**config.mk**
```make
export PLATFORM = asap7
export DESIGN_NAME = multicycle_ctrl_flat
export DESIGN_NICKNAME = d
export VERILOG_FILES = /design/src/rtl/multicycle_ctrl_pkg.sv /design/src/rtl/multicycle_ctrl_if.sv /design/src/rtl/multicycle_ctrl_alu_ctrl_dec.sv /design/src/rtl/multicycle_ctrl.sv /design/src/flat_wrapper.sv
export SDC_FILE = /design/constraint.sdc
export NUM_CORES = 1
export LEC_CHECK = 0
export BUFFER_PORTS_ARGS = -buffer_cell BUFx4_ASAP7_75t_R
export CAP_MARGIN = 20
export CORE_MARGIN = 2
export CORE_UTILIZATION = 40
export CORNER = BC
export DETAILED_ROUTE_END_ITERATION = 7
export HOLD_SLACK_MARGIN = 2.0
export PLACE_DENSITY = 0.66
export SLEW_MARGIN = 20
export SYNTH_ARGS = -nofsm -noshare
export SYNTH_HDL_FRONTEND = slang
export SYNTH_SLANG_ARGS = --single-unit
```
**constraint.sdc**
```tcl
# times in ps, capacitances in fF
create_clock -name clk -period 220 [get_ports clk]
set_input_delay 22 -clock clk [delete_from_list [all_inputs] [get_ports clk]]
set_output_delay 22 -clock clk [all_outputs]
set_load 1 [all_outputs]
```
**src/rtl/multicycle_ctrl_pkg.sv**
```systemverilog
// rtl/multicycle_ctrl_pkg.sv - shared types and encodings for the multi-cycle control FSM
package ctrl_pkg;

  typedef enum logic [3:0] {
    S_IDLE,
    S_FETCH,
    S_DECODE,
    S_EXEC_R,
    S_WB_R,
    S_EXEC_I,
    S_WB_I,
    S_ADDR,
    S_MEM_RD,
    S_WB_M,
    S_MEM_WR,
    S_BRANCH,
    S_JUMP,
    S_HALT,
    S_ERROR
  } state_e;

  localparam logic [5:0] OP_RTYPE = 6'h00;
  localparam logic [5:0] OP_LW    = 6'h23;
  localparam logic [5:0] OP_SW    = 6'h2B;
  localparam logic [5:0] OP_BEQ   = 6'h04;
  localparam logic [5:0] OP_ADDI  = 6'h08;
  localparam logic [5:0] OP_J     = 6'h02;
  localparam logic [5:0] OP_HALT  = 6'h3F;

  localparam logic [5:0] FN_ADD = 6'h20;
  localparam logic [5:0] FN_SUB = 6'h22;
  localparam logic [5:0] FN_AND = 6'h24;
  localparam logic [5:0] FN_OR  = 6'h25;
  localparam logic [5:0] FN_SLT = 6'h2A;
  localparam logic [5:0] FN_SLL = 6'h00;

  localparam logic [3:0] ALU_AND = 4'b0000;
  localparam logic [3:0] ALU_OR  = 4'b0001;
  localparam logic [3:0] ALU_ADD = 4'b0010;
  localparam logic [3:0] ALU_SUB = 4'b0110;
  localparam logic [3:0] ALU_SLT = 4'b0111;
  localparam logic [3:0] ALU_SLL = 4'b1000;

  localparam logic [1:0] SRCB_B      = 2'b00;
  localparam logic [1:0] SRCB_FOUR   = 2'b01;
  localparam logic [1:0] SRCB_IMM    = 2'b10;
  localparam logic [1:0] SRCB_IMM_SH = 2'b11;

  localparam logic [1:0] PCSRC_ALU    = 2'b00;
  localparam logic [1:0] PCSRC_ALUOUT = 2'b01;
  localparam logic [1:0] PCSRC_JUMP   = 2'b10;

  // States that own the shared memory port and therefore can stall
  function automatic logic is_mem_state(state_e s);
    return (s == S_FETCH) || (s == S_MEM_RD) || (s == S_MEM_WR);
  endfunction

endpackage

```
**src/rtl/multicycle_ctrl_if.sv**
```systemverilog
// rtl/multicycle_ctrl_if.sv - controller <-> datapath/memory signal bundle
interface multicycle_ctrl_if #(
  parameter int CNT_W = 16
);
  logic             run;
  logic [5:0]       opcode;
  logic [5:0]       funct;
  logic             zero;
  logic             mem_ready;
  logic             mem_read;
  logic             mem_write;
  logic             iord;
  logic             ir_write;
  logic             pc_write;
  logic [1:0]       pc_source;
  logic             reg_write;
  logic             reg_dst;
  logic             mem_to_reg;
  logic             alu_src_a;
  logic [1:0]       alu_src_b;
  logic [3:0]       alu_ctrl;
  logic [CNT_W-1:0] instr_count;
  logic             halted;
  logic             err;

  modport master (
    input  run, opcode, funct, zero, mem_ready,
    output mem_read, mem_write, iord, ir_write, pc_write, pc_source,
           reg_write, reg_dst, mem_to_reg, alu_src_a, alu_src_b, alu_ctrl,
           instr_count, halted, err
  );

  modport slave (
    output run, opcode, funct, zero, mem_ready,
    input  mem_read, mem_write, iord, ir_write, pc_write, pc_source,
           reg_write, reg_dst, mem_to_reg, alu_src_a, alu_src_b, alu_ctrl,
           instr_count, halted, err
  );
endinterface

```
**src/rtl/multicycle_ctrl_alu_ctrl_dec.sv**
```systemverilog
// rtl/multicycle_ctrl_alu_ctrl_dec.sv - R-type funct to ALU operation decoder with legality flag
module alu_ctrl_dec
  import ctrl_pkg::*;
(
  input  logic [5:0] funct_i,
  output logic [3:0] alu_ctrl_o,
  output logic       legal_o
);

  // Map funct to ALU op; unknown functs fall back to ADD and are flagged illegal
  always_comb begin
    alu_ctrl_o = ALU_ADD;
    legal_o    = 1'b1;
    case (funct_i)
      FN_ADD:  alu_ctrl_o = ALU_ADD;
      FN_SUB:  alu_ctrl_o = ALU_SUB;
      FN_AND:  alu_ctrl_o = ALU_AND;
      FN_OR:   alu_ctrl_o = ALU_OR;
      FN_SLT:  alu_ctrl_o = ALU_SLT;
      FN_SLL:  alu_ctrl_o = ALU_SLL;
      default: legal_o    = 1'b0;
    endcase
  end

endmodule

```
**src/rtl/multicycle_ctrl.sv**
```systemverilog
// rtl/multicycle_ctrl.sv - multi-cycle MIPS-subset control FSM with shared memory port
module multicycle_ctrl #(
  parameter int CNT_W    = 16,
  parameter int WAIT_MAX = 8
) (
  input  logic              clk,
  input  logic              reset,
  multicycle_ctrl_if.master bus
);
  import ctrl_pkg::*;

  localparam int WAIT_W = $clog2(WAIT_MAX + 1);
  // The WAIT_MAX-th consecutive stalled cycle is the last one tolerated
  localparam logic [WAIT_W-1:0] WAIT_LAST = WAIT_W'(WAIT_MAX - 1);

  state_e            state_q, state_d;
  logic [CNT_W-1:0]  cnt_q, cnt_d;
  logic [WAIT_W-1:0] wait_q, wait_d;
  logic              retire;
  logic [3:0]        fn_alu;
  logic              fn_legal;

  alu_ctrl_dec u_alu_ctrl_dec (
    .funct_i    (bus.funct),
    .alu_ctrl_o (fn_alu),
    .legal_o    (fn_legal)
  );

  // State, retired count and stall counter registers
  always_ff @(posedge clk or negedge reset) begin
    if (!reset) begin
      state_q <= S_IDLE;
      cnt_q   <= '0;
      wait_q  <= '0;
    end else begin
      state_q <= state_d;
      cnt_q   <= cnt_d;
      wait_q  <= wait_d;
    end
  end

  // Next state, instruction retirement and memory stall timeout
  always_comb begin
    state_d = state_q;
    wait_d  = '0;
    retire  = 1'b0;
    case (state_q)
      S_IDLE:   if (bus.run) state_d = S_FETCH;
      S_FETCH:  if (bus.mem_ready) state_d = S_DECODE;
      S_DECODE: begin
        case (bus.opcode)
          OP_RTYPE:     state_d = fn_legal ? S_EXEC_R : S_ERROR;
          OP_LW, OP_SW: state_d = S_ADDR;
          OP_ADDI:      state_d = S_EXEC_I;
          OP_BEQ:       state_d = S_BRANCH;
          OP_J:         state_d = S_JUMP;
          OP_HALT: begin
            state_d = S_HALT;
            retire  = 1'b1;
          end
          default:      state_d = S_ERROR;
        endcase
      end
      S_EXEC_R: state_d = S_WB_R;
      S_EXEC_I: state_d = S_WB_I;
      S_ADDR:   state_d = (bus.opcode == OP_SW) ? S_MEM_WR : S_MEM_RD;
      S_MEM_RD: if (bus.mem_ready) state_d = S_WB_M;
      S_MEM_WR: begin
        if (bus.mem_ready) begin
          retire  = 1'b1;
          state_d = bus.run ? S_FETCH : S_IDLE;
        end
      end
      S_WB_R, S_WB_I, S_WB_M, S_BRANCH, S_JUMP: begin
        retire  = 1'b1;
        state_d = bus.run ? S_FETCH : S_IDLE;
      end
      S_HALT:   state_d = S_HALT;
      S_ERROR:  state_d = S_ERROR;
      default:  state_d = S_ERROR;
    endcase

    if (is_mem_state(state_q) && !bus.mem_ready) begin
      if (wait_q == WAIT_LAST) state_d = S_ERROR;
      else                     wait_d  = wait_q + 1'b1;
    end

    cnt_d = (retire && (cnt_q != '1)) ? cnt_q + 1'b1 : cnt_q;
  end

  // Moore strobes from the registered state; FETCH and BRANCH gate PC/IR loads
  always_comb begin
    bus.mem_read   = 1'b0;
    bus.mem_write  = 1'b0;
    bus.iord       = 1'b0;
    bus.ir_write   = 1'b0;
    bus.pc_write   = 1'b0;
    bus.pc_source  = PCSRC_ALU;
    bus.reg_write  = 1'b0;
    bus.reg_dst    = 1'b0;
    bus.mem_to_reg = 1'b0;
    bus.alu_src_a  = 1'b0;
    bus.alu_src_b  = SRCB_B;
    bus.alu_ctrl   = ALU_ADD;
    bus.halted     = 1'b0;
    bus.err        = 1'b0;
    case (state_q)
      S_FETCH: begin
        bus.mem_read  = 1'b1;
        bus.alu_src_b = SRCB_FOUR;
        bus.ir_write  = bus.mem_ready;
        bus.pc_write  = bus.mem_ready;
      end
      S_DECODE: bus.alu_src_b = SRCB_IMM_SH;
      S_EXEC_R: begin
        bus.alu_src_a = 1'b1;
        bus.alu_ctrl  = fn_alu;
      end
      S_WB_R: begin
        bus.reg_write = 1'b1;
        bus.reg_dst   = 1'b1;
      end
      S_EXEC_I, S_ADDR: begin
        bus.alu_src_a = 1'b1;
        bus.alu_src_b = SRCB_IMM;
      end
      S_WB_I: bus.reg_write = 1'b1;
      S_MEM_RD: begin
        bus.mem_read = 1'b1;
        bus.iord     = 1'b1;
      end
      S_WB_M: begin
        bus.reg_write  = 1'b1;
        bus.mem_to_reg = 1'b1;
      end
      S_MEM_WR: begin
        bus.mem_write = 1'b1;
        bus.iord      = 1'b1;
      end
      S_BRANCH: begin
        bus.alu_src_a = 1'b1;
        bus.alu_ctrl  = ALU_SUB;
        bus.pc_source = PCSRC_ALUOUT;
        bus.pc_write  = bus.zero;
      end
      S_JUMP: begin
        bus.pc_write  = 1'b1;
        bus.pc_source = PCSRC_JUMP;
      end
      S_HALT:  bus.halted = 1'b1;
      S_ERROR: bus.err    = 1'b1;
      default: ;
    endcase
  end

  assign bus.instr_count = cnt_q;

endmodule

```
**src/flat_wrapper.sv**
```systemverilog
// flat-port wrapper written by rule: the top's interface ports become plain ports
module multicycle_ctrl_flat import ctrl_pkg::*;
#(
  parameter int CNT_W    = 16,
  parameter int WAIT_MAX = 8
)
  (clk, reset, bus_run, bus_opcode, bus_funct, bus_zero, bus_mem_ready, bus_mem_read, bus_mem_write, bus_iord, bus_ir_write, bus_pc_write, bus_pc_source, bus_reg_write, bus_reg_dst, bus_mem_to_reg, bus_alu_src_a, bus_alu_src_b, bus_alu_ctrl, bus_instr_count, bus_halted, bus_err);
  multicycle_ctrl_if #(.CNT_W(CNT_W)) bus_i ();
  input  logic clk;
  input  logic reset;
  input wire logic [$bits(bus_i.run)-1:0] bus_run;
  input wire logic [$bits(bus_i.opcode)-1:0] bus_opcode;
  input wire logic [$bits(bus_i.funct)-1:0] bus_funct;
  input wire logic [$bits(bus_i.zero)-1:0] bus_zero;
  input wire logic [$bits(bus_i.mem_ready)-1:0] bus_mem_ready;
  output wire logic [$bits(bus_i.mem_read)-1:0] bus_mem_read;
  output wire logic [$bits(bus_i.mem_write)-1:0] bus_mem_write;
  output wire logic [$bits(bus_i.iord)-1:0] bus_iord;
  output wire logic [$bits(bus_i.ir_write)-1:0] bus_ir_write;
  output wire logic [$bits(bus_i.pc_write)-1:0] bus_pc_write;
  output wire logic [$bits(bus_i.pc_source)-1:0] bus_pc_source;
  output wire logic [$bits(bus_i.reg_write)-1:0] bus_reg_write;
  output wire logic [$bits(bus_i.reg_dst)-1:0] bus_reg_dst;
  output wire logic [$bits(bus_i.mem_to_reg)-1:0] bus_mem_to_reg;
  output wire logic [$bits(bus_i.alu_src_a)-1:0] bus_alu_src_a;
  output wire logic [$bits(bus_i.alu_src_b)-1:0] bus_alu_src_b;
  output wire logic [$bits(bus_i.alu_ctrl)-1:0] bus_alu_ctrl;
  output wire logic [$bits(bus_i.instr_count)-1:0] bus_instr_count;
  output wire logic [$bits(bus_i.halted)-1:0] bus_halted;
  output wire logic [$bits(bus_i.err)-1:0] bus_err;
  assign bus_i.run = bus_run;
  assign bus_i.opcode = bus_opcode;
  assign bus_i.funct = bus_funct;
  assign bus_i.zero = bus_zero;
  assign bus_i.mem_ready = bus_mem_ready;
  assign bus_mem_read = bus_i.mem_read;
  assign bus_mem_write = bus_i.mem_write;
  assign bus_iord = bus_i.iord;
  assign bus_ir_write = bus_i.ir_write;
  assign bus_pc_write = bus_i.pc_write;
  assign bus_pc_source = bus_i.pc_source;
  assign bus_reg_write = bus_i.reg_write;
  assign bus_reg_dst = bus_i.reg_dst;
  assign bus_mem_to_reg = bus_i.mem_to_reg;
  assign bus_alu_src_a = bus_i.alu_src_a;
  assign bus_alu_src_b = bus_i.alu_src_b;
  assign bus_alu_ctrl = bus_i.alu_ctrl;
  assign bus_instr_count = bus_i.instr_count;
  assign bus_halted = bus_i.halted;
  assign bus_err = bus_i.err;
  multicycle_ctrl #(.CNT_W(CNT_W), .WAIT_MAX(WAIT_MAX)) u_core (.clk(clk), .reset(reset), .bus(bus_i));
endmodule
```
==> results of run 1 <==
==> cells in the mapped netlist, types with 2 or more instances <==
library cell  number  share of area
NAND3x1            2          0.012
INVx1             31          0.051
XOR2x2             2          0.012
DFFASRHQNx1       24           0.34
OR4x1              9          0.035
BUFx2              7          0.019
XNOR2x1            5          0.033
AO32x1             4          0.018
OR3x2              3          0.012
AOI21x1            4          0.018
OA21x2             8          0.031
OAI21x1            5          0.022
AND4x1             4          0.015
NOR2x1            10          0.033
XNOR2x2            3          0.018
OA211x2            2         0.0088
AO221x1            3          0.016
AND3x1            18          0.059
OR5x1              5          0.022
AO21x1            15          0.049
OR2x2              7          0.023
AND2x2            15          0.049
OR3x1             11          0.036
NAND2x1            7          0.023
==> what timing repair did <==
action / CTS / global route
hold buffers: 3 / 0
pin swaps: 2 / 7
endpoints found under the setup margin: 3 / 10
setup buffers: 9 / 6
hold endpoints to repair: 24 / 0
gates resized for setup: 9 / 7
==> area by class of cell <==
cell class                      count  area [um^2]  area share
Inverter                           32         1.41      0.0378
Tap cell                           58         1.69      0.0453
Multi-Input combinational cell    148         15.5       0.415
Timing Repair Buffer               83         8.38       0.224
Clock buffer                        3        0.219     0.00585
Tie cell                           24         1.05      0.0281
Sequential cell                    24         9.10       0.243
==> worst reg2reg max path, delay by kind of cell, from the launching register on <==
family                 cells  stage delay, ps
AO/OA/AOI/OAI              2              60
XOR/XNOR                   1              10
buffers and inverters      1              21
flip-flops                 1              51
AND/OR/NAND/NOR            2              65
==> through the flow <==
| step | TNS [ps] | area [um^2] | util |
|---|---|---|---|
| 2_1_floorplan | 0 | 27.6 | - |
| 3_3_place_gp | 0 | 35.1 | 0.557 |
| 3_5_place_dp | 0 | 35.1 | 0.557 |
| 4_1_cts | 0 | 36.8 | 0.584 |
| 5_1_grt | -13.5 | 37.4 | 0.593 |
| 6_report | 0 | 37.4 | 0.593 |
==> logic make-up (layout without fill, tap and decap cells) <==
| group | Yosys count | count (layout) |
|---|---|---|
| buffers and inverters | 41 | 118 |
| other | 1 | 24 |
| AO/OA/AOI/OAI | 45 | 45 |
| adder cells (fa/ha/maj) | 1 | 1 |
| flip-flops | 24 | 24 |
| XOR/XNOR | 10 | 10 |
| AND/OR/NAND/NOR | 92 | 92 |
==> placed cells by master (no fill, tap or decap), types with 9 or more instances in the layout <==
master and n:
NOR2x1 9, AND2x2 14, DFFASRHQNx1 24, BUFx3 23, AND3x1 16, BUFx4 48
OR3x1 11, INVx1 31, AO21x1 15, TIEHIx1 24, OR4x1 9
==> flip-flops by register name, summed over array words and instances, names as in the netlist <==
| register | count |
|---|---|
| u_core.bus.instr_count | 16 |
| u_core.state_q | 4 |
| u_core.wait_q | 4 |
==> power by group <==
part | internal, mW | switching (mW) | leakage (nW)
Clock | 0.0188 | 0.0483 | 0.130
Sequential | 0.211 | 0.0398 | 2.72
Combinational | 0.408 | 0.303 | 20.7
==> final timing paths <==
check	from	slack, ps	cells after the start	endpoint
worst min-delay path	reset	12	3	u_core.bus.instr_count[6]
worst min register to register	u_core.bus.instr_count[15]	41	1	u_core.bus.instr_count[15]
worst max-delay path	u_core.state_q[1]	0.7	6	u_core.bus.instr_count[3]
max in group asynchronous	reset	171	4	u_core.bus.instr_count[2]
worst max register to register	u_core.state_q[1]	0.7	6	u_core.bus.instr_count[3]
min in group clk	bus_run	20	4	u_core.state_q[0]
==> layer usage <==
layer / vias up / global-route usage / part of all wire / routed length [um]
M1: 913 / - / - / -
M2: 1235 / 0.105 / 0.37 / 228
M3: 132 / 0.102 / 0.49 / 301
M4: 20 / 0.0216 / 0.11 / 65
M5: 0 / 0.0164 / 0.032 / 20
M6: 0 / 0 / 0 / 0
M7: - / 0 / 0 / 0
==> results.sh, run 1 <==
export IMPL_diodes=0
export IMPL_dp_hpwl_um=488
export IMPL_finClkSkew_ps=3.02
export IMPL_maxSlewViolCount=0
export IMPL_hp_class="in -> async"
export IMPL_clk_pin_slew_ps=29
export IMPL_portBuffers=51
export IMPL_tightest_slew_ps=42.5
export IMPL_htreeDepth=1
export IMPL_finalPower_mw=1.03
export IMPL_initial_core_util=0.421
export IMPL_overflow=0
export IMPL_die_w_um=12.1
export IMPL_antenna_left=0
export IMPL_gp_congestion=0.540
export IMPL_crit_arrival_ps=242
export IMPL_post_route_period_util=0.997
export IMPL_cpPeakStageDelay_ps=51
export IMPL_cts_tree="done"
export IMPL_dp_cells=352
export IMPL_grt_max_degree=24
export IMPL_layout_nets=333
export IMPL_crit_type="reg -> reg"
export IMPL_critical_path_top_delay_family="simple AND/OR/NAND/NOR gates"
export IMPL_rsz0062_at_grt="yes"
export IMPL_ys_seq_area_frac=0.343
export IMPL_synthArstFlopShare=1.00
export IMPL_fill_cells=364
export IMPL_cts_max_path_buffers=2
export IMPL_yosysUniqueCellTypes=34
export IMPL_leakage_nw=23.6
export IMPL_vias=2300
export IMPL_finalSetupViolations=0
export IMPL_cts_root_buf="BUFx2"
export IMPL_critPathSlowestCell="DFFASRHQNx1"
export IMPL_hold_viol=0
export IMPL_die_h_um=12.1
export IMPL_critPathMaxFanout=8
export IMPL_post_drt_via_cell_ratio=6.18
export IMPL_synthAdderAreaFrac=0.00494
export IMPL_grt_use_total=0.0504
export IMPL_num_io_pins=52
export IMPL_clk_latency_ps=36
export IMPL_cts_buffers_inserted=3
export IMPL_post_synth_cell_area_avg_um2=0.124
export IMPL_area_delta_synth_final_pct=40.7
export IMPL_p_per_area_nw_per_um2=27500
export IMPL_drc_errors=0
export IMPL_yosys_area_share_simple=0.324
export IMPL_core_area_um2=63.0
export IMPL_synth_comb_area_leader="simple AND/OR/NAND/NOR gates"
export IMPL_status="completed"
export IMPL_avgRoutedWirePerCell_um=1.66
export IMPL_fin_ws_ps=0.669
export IMPL_crit_required_ps=243
export IMPL_synthXorXnorAreaFrac=0.0632
export IMPL_whs_ps=12.1
export IMPL_row_count=29
export IMPL_wirelength_um=616
export IMPL_synth_ff_type="DFFASRHQNx1"
export IMPL_grt_pass1_vias=2139
export IMPL_slew_headroom=0.867
export IMPL_vdd_drop_max_uv=5990
export IMPL_worst_path_buf_inv=1
export IMPL_synth_compound_area_frac=0.182
export IMPL_syn_area_um2=26.6
export IMPL_dr_pass1_iters=4
export IMPL_cp_cell_sequence="BUFx3, OR4x1, OA33x2, AO21x2, OR4x2, XNOR2x1"
export IMPL_instances_no_fill=372
export IMPL_drt_iter0_drc=62
export IMPL_die_area_um2=148
export IMPL_yosysWarningCount=1
export IMPL_drv_cap=0
export IMPL_post_place_ws_ps=14.7
export IMPL_startpoint_type="flop"
export IMPL_fmax_mhz=4560
export IMPL_synth_cells=214
export IMPL_drive_gt1_frac=0.433
export IMPL_worstSetupEndpointType="flop"
export IMPL_cts_sinks=24
export IMPL_period_needed_ps=219
export IMPL_grt_pass1_wl_um=1010
export IMPL_synth_seq_cells=24
No activity file was read; power rests on OpenSTA's default activity.
==> run 2, diff against run 1 <==
- CTS_BUF_LIST: unset -> BUFx4_ASAP7_75t_R
- CTS_CLUSTER_DIAMETER: unset -> 8
- MAX_ROUTING_LAYER: unset -> M5
==> run 2 against run 1 <==
Against the previous run: die area unchanged; sequential power about the same; global-route usage increased by 1.6 points; critical endpoint is now bus_pc_write; clock skew is 0.87 ps lower; core utilization shrank 0.23 points; worst setup slack gained 1.9 ps; hold slack got worse by 9.2 ps; highest routed layer unchanged.
==> results.sh, run 2 (synthesized netlist as in run 1, its figures left out) <==
export IMPL_startpoint_type="flop"
export IMPL_wl_m4_um=77
export IMPL_multi_input_area_um2=15.4
export IMPL_clk_latency_ps=39
export IMPL_mostFrequentLayoutCells="BUFx4, INVx1, DFFASRHQNx1, TIEHIx1, BUFx3"
export IMPL_crit_type="reg -> out"
export IMPL_cp_cell_sequence="BUFx3, NOR2x2, BUFx3, AO21x1, AO32x1, BUFx4"
export IMPL_hp_class="in -> async"
export IMPL_p_per_area_nw_per_um2=27600
export IMPL_vias=2290
export IMPL_grt_pass1_vias=2185
export IMPL_die_w_um=12.1
export IMPL_fill_cells=383
export IMPL_post_drt_via_cell_ratio=6.17
export IMPL_initial_core_util=0.421
export IMPL_worstSetupEndpointType="primary output"
export IMPL_status="completed"
export IMPL_p_comb_frac=0.680
export IMPL_sequentialPowerShare=0.243
export IMPL_die_area_um2=148
export IMPL_rsz0062_at_grt="yes"
export IMPL_ff_latch_area_um2=9.10
export IMPL_top_layer="M5"
export IMPL_crit_required_ps=198
export IMPL_htreeDepth=1
export IMPL_final_common_cell="BUFx4"
export IMPL_finClkSkew_ps=2.15
export IMPL_path_common_cell="BUFx3"
export IMPL_num_io_pins=52
export IMPL_cts_max_path_buffers=2
export IMPL_grt_use_total=0.0660
export IMPL_core_area_um2=63.0
export IMPL_vdd_drop_max_uv=6540
export IMPL_cts_root_buf="BUFx4"
export IMPL_dr_pass1_iters=4
export IMPL_diodes=0
export IMPL_drt_iter0_drc=55
export IMPL_wirelength_um=617
export IMPL_drv_cap=0
export IMPL_slew_headroom=0.829
export IMPL_finalSetupViolations=0
export IMPL_placed_area_um2=35.1
export IMPL_cts_tree="done"
export IMPL_overflow=0
export IMPL_antenna_left=0
export IMPL_p_clk_frac=0.078
export IMPL_switchingPower_mw=0.387
export IMPL_grt_max_degree=23
export IMPL_hold_viol=0
export IMPL_p_int_mw=0.642
export IMPL_timing_rr_start="u_core.state_q[1]"
export IMPL_setup_worst_path_start="u_core.state_q[3]"
export IMPL_crit_arrival_ps=195
export IMPL_post_route_period_util=0.988
export IMPL_final_util=0.591
export IMPL_avgRoutedWirePerCell_um=1.66
export IMPL_fmax_mhz=4600
export IMPL_final_area_um2=37.2
export IMPL_largest_register_ffs=16
export IMPL_drive_gt1_frac=0.428
export IMPL_wl_m2_um=225
export IMPL_cpPeakStageDelay_ps=47
export IMPL_area_delta_synth_final_pct=40.2
export IMPL_die_h_um=12.1
export IMPL_period_needed_ps=217
export IMPL_drc_errors=0
export IMPL_leakage_nw=23.5
export IMPL_dp_hpwl_um=487
export IMPL_cts_sinks=24
export IMPL_gp_congestion=0.599
export IMPL_critPathSlowestCell="DFFASRHQNx1"
export IMPL_grt_pass1_wl_um=1010
export IMPL_tightest_slew_ps=54.8
export IMPL_row_count=29
export IMPL_m3_length_um=286
export IMPL_cts_buffers_inserted=3
export IMPL_sw_frac_of_total=0.376
export IMPL_layout_nets=332
export IMPL_whs_ps=2.93
export IMPL_portBuffers=51
export IMPL_maxSlewViolCount=0
export IMPL_critPathMaxFanout=12
export IMPL_clk_pin_slew_ps=18
-- run 2: cell count changes in the layout (fill, tap and decap cells not counted), sizes merged --
cell,delta
BUF,-1
-- run 2: final cells by class --
class	instances	share of cell area
Timing Repair Buffer	82	0.222
Tap cell	58	0.0454
Inverter	32	0.0380
Sequential cell	24	0.244
Clock buffer	3	0.00823
Multi-Input combinational cell	148	0.414
Tie cell	24	0.0282
-- run 2: layer usage --
| layer | vias up | global-route usage |
|---|---|---|
| M5 | 0 | 0.0184 |
| M3 | 139 | 0.100 |
| M7 | - | - |
| M4 | 20 | 0.0251 |
| M6 | 0 | - |
| M1 | 913 | - |
| M2 | 1218 | 0.103 |
-- run 2: timing repair --
| item | 4_1_cts | 5_1_grt |
|---|---|---|
| pin swaps | 3 | 8 |
| setup buffers | 9 | 5 |
| hold endpoints to repair | 24 | 0 |
| setup endpoints to repair | 3 | 10 |
| hold buffers | 3 | 0 |
| gates resized for setup | 9 | 6 |
-- run 2: critical path, delay by kind of cell (launching register included) --
family / cells / cell delay, ps
flip-flops: 1 / 47
AO/OA/AOI/OAI: 2 / 36
buffers and inverters: 3 / 60
AND/OR/NAND/NOR: 1 / 12
-- run 2: metrics by stage --
| stage | TNS [ps] | power, mW | instances | setup WS [ps] |
|---|---|---|---|---|
| after floorplan | 0 | 0.684 | 237 | 3.21 |
| after global placement | 0 | 0.889 | 352 | 16.1 |
| after detailed placement | 0 | 0.890 | 352 | 15.0 |
| after CTS | 0 | 1.02 | 366 | 1.72 |
| after global routing | -5.96 | 1.07 | 371 | -2.93 |
| final | 0 | 1.03 | 371 | 2.57 |
-- run 2: worst paths after layout --
check                                             endpoint  slack (ps)  cells after the start
max in group asynchronous                u_core.state_q[3]         172                      4
min in group clk                         u_core.state_q[0]          19                      4
worst max register to register   u_core.bus.instr_count[3]           3                      6
worst min-delay path             u_core.bus.instr_count[9]           3                      3
worst min register to register  u_core.bus.instr_count[15]          40                      1
worst max-delay path                          bus_pc_write           3                      6
-- run 2: power groups by stage --
| stage | Combinational (mW) | Sequential [mW] | Clock, mW |
|---|---|---|---|
| finish | 0.699 | 0.250 | 0.0798 |
| global route | 0.729 | 0.254 | 0.0865 |
| CTS | 0.687 | 0.250 | 0.0815 |
| detailed placement | 0.634 | 0.256 | 0 |
| global placement | 0.634 | 0.255 | 0 |
| floorplan | 0.417 | 0.267 | 0 |
==> run 3, diff against run 2 <==
- BUFFER_PORTS_ARGS: -buffer_cell BUFx4_ASAP7_75t_R -> -buffer_cell BUFx2_ASAP7_75t_R
==> run 3 against run 2 <==
Against the previous run: the run now ends with negative setup slack unresolved; power shrank 6.2%; critical endpoint is now bus_alu_ctrl[0]; worst setup slack lost 4.6 ps; clock power grew 3.8%; non-clock buffer count shrank 5; cell count shrank 1.3%.
==> results.sh, run 3 (synthesized netlist as in run 1, its figures left out) <==
export IMPL_sw_frac_of_total=0.400
export IMPL_dp_cells=353
export IMPL_portBuffers=51
export IMPL_sequentialPowerShare=0.257
export IMPL_mostFrequentLayoutCells="BUFx2, INVx1, BUFx3, DFFASRHQNx1, TIEHIx1"
export IMPL_fin_ws_ps=-1.99
export IMPL_grt_max_degree=25
export IMPL_core_area_um2=63.0
export IMPL_slew_headroom=0.752
export IMPL_initial_core_util=0.421
export IMPL_die_w_um=12.1
export IMPL_crit_arrival_ps=200
export IMPL_p_int_mw=0.579
export IMPL_layout_nets=327
export IMPL_wirelength_um=620
export IMPL_switchingPower_mw=0.386
export IMPL_largest_register_ffs=16
export IMPL_post_route_period_util=1.01
export IMPL_clk_latency_ps=40
export IMPL_multi_input_area_um2=15.3
export IMPL_avgRoutedWirePerCell_um=1.69
export IMPL_ff_latch_area_um2=9.10
export IMPL_clk_pin_slew_ps=19
export IMPL_status="finished, violations left"
export IMPL_dr_pass1_iters=4
export IMPL_cts_max_path_buffers=2
export IMPL_p_comb_frac=0.657
export IMPL_drv_cap=0
export IMPL_grt_use_total=0.0642
export IMPL_reg2reg_slack_ps=4
export IMPL_finalSetupViolations=2
export IMPL_final_common_cell="BUFx2"
export IMPL_num_io_pins=52
export IMPL_cts_sinks=24
export IMPL_violations="negative setup slack"
export IMPL_drc_errors=0
export IMPL_maxSlewViolCount=0
export IMPL_tightest_slew_ps=79.3
export IMPL_p_clk_frac=0.086
export IMPL_grt_pass1_vias=2158
export IMPL_dp_hpwl_um=480
export IMPL_period_needed_ps=222
export IMPL_startpoint_type="flop"
export IMPL_leakage_nw=20.4
export IMPL_rsz0062_at_grt="yes"
export IMPL_overflow=0
export IMPL_die_h_um=12.1
export IMPL_drive_gt1_frac=0.412
export IMPL_tns_ps=-3.54
export IMPL_drt_iter0_drc=77
export IMPL_hold_viol=0
export IMPL_finClkSkew_ps=2.38
export IMPL_fill_cells=380
export IMPL_vdd_drop_max_uv=6330
export IMPL_cts_root_buf="BUFx4"
export IMPL_grt_pass1_wl_um=986
export IMPL_antenna_left=0
export IMPL_p_per_area_nw_per_um2=27600
export IMPL_fmax_mhz=4500
export IMPL_htreeDepth=1
export IMPL_diodes=0
export IMPL_crit_type="reg -> out"
export IMPL_vias=2320
export IMPL_instances_no_fill=366
export IMPL_area_delta_synth_final_pct=31.9
export IMPL_cts_buffers_inserted=3
export IMPL_hp_class="in -> async"
export IMPL_worstSetupEndpointType="primary output"
export IMPL_row_count=29
export IMPL_cts_tree="done"
export IMPL_finalPower_mw=0.965
export IMPL_gp_congestion=0.597
export IMPL_die_area_um2=148
export IMPL_critPathMaxFanout=6
export IMPL_crit_required_ps=198
export IMPL_post_drt_via_cell_ratio=6.34
==> run 3: worst paths after layout <==
check / from / end / cells after the start
worst min register to register: u_core.bus.instr_count[15] / u_core.bus.instr_count[15] / 1
worst min-delay path: reset / u_core.bus.instr_count[2] / 2
worst max-delay path: u_core.state_q[2] / bus_alu_ctrl[0] / 6
worst max register to register: u_core.state_q[2] / u_core.bus.instr_count[13] / 7
max in group asynchronous: reset / u_core.state_q[1] / 2
min in group clk: bus_run / u_core.state_q[0] / 4
==> run 3: final cells by class <==
type | instances | share of cell area
Timing Repair Buffer | 77 | 0.177
Clock buffer | 3 | 0.00875
Tap cell | 58 | 0.0483
Inverter | 32 | 0.0408
Tie cell | 24 | 0.0300
Sequential cell | 24 | 0.260
Multi-Input combinational cell | 148 | 0.436
==> run 3: layer usage <==
layer / track usage / wire length (um) / vias to the layer above
M2: 0.101 / 218 / 1244
M4: 0.0262 / 88 / 20
M6: - / 0 / 0
M3: 0.0947 / 284 / 156
M5: 0.0192 / 28 / 0
M1: - / - / 900
M7: - / 0 / -
==> run 3: what timing repair did <==
item,4_1_cts,5_1_grt
gates resized for setup,1,4
endpoints found under the setup margin,3,7
endpoints found under the hold margin,24,0
hold buffers,1,0
setup buffers,5,5
pin swaps,1,4
==> run 3: worst max-delay path: stages (launching register included) <==
cell and delay (ps):
DFFASRHQNx1 48, INVx2 9, BUFx6f 15, OR5x1 39, AOI21x1 12, AND4x1 23
BUFx3 13
==> run 3: power groups by stage <==
stage                     logic [mW]  registers (mW)  clock network (mW)
after floorplan                0.417           0.267                   0
after global placement         0.598           0.252                   0
after detailed placement       0.600           0.252                   0
after CTS                      0.621           0.247              0.0833
after global routing           0.664           0.252              0.0866
final                          0.634           0.248              0.0828
==> run 3: through the flow <==
stage / utilization / setup slack [ps] / hold WS (ps) / instance area, um^2
detailed placement: 0.536 / 17.8 / 36.3 / 33.7
global route: 0.556 / -6.62 / 4.65 / 35.0
CTS: 0.548 / 0.0564 / 4.68 / 34.5
finish: 0.556 / -1.99 / 2.12 / 35.0
floorplan: - / 3.21 / 5.10 / 27.6
global placement: 0.536 / 18.5 / 36.0 / 33.7
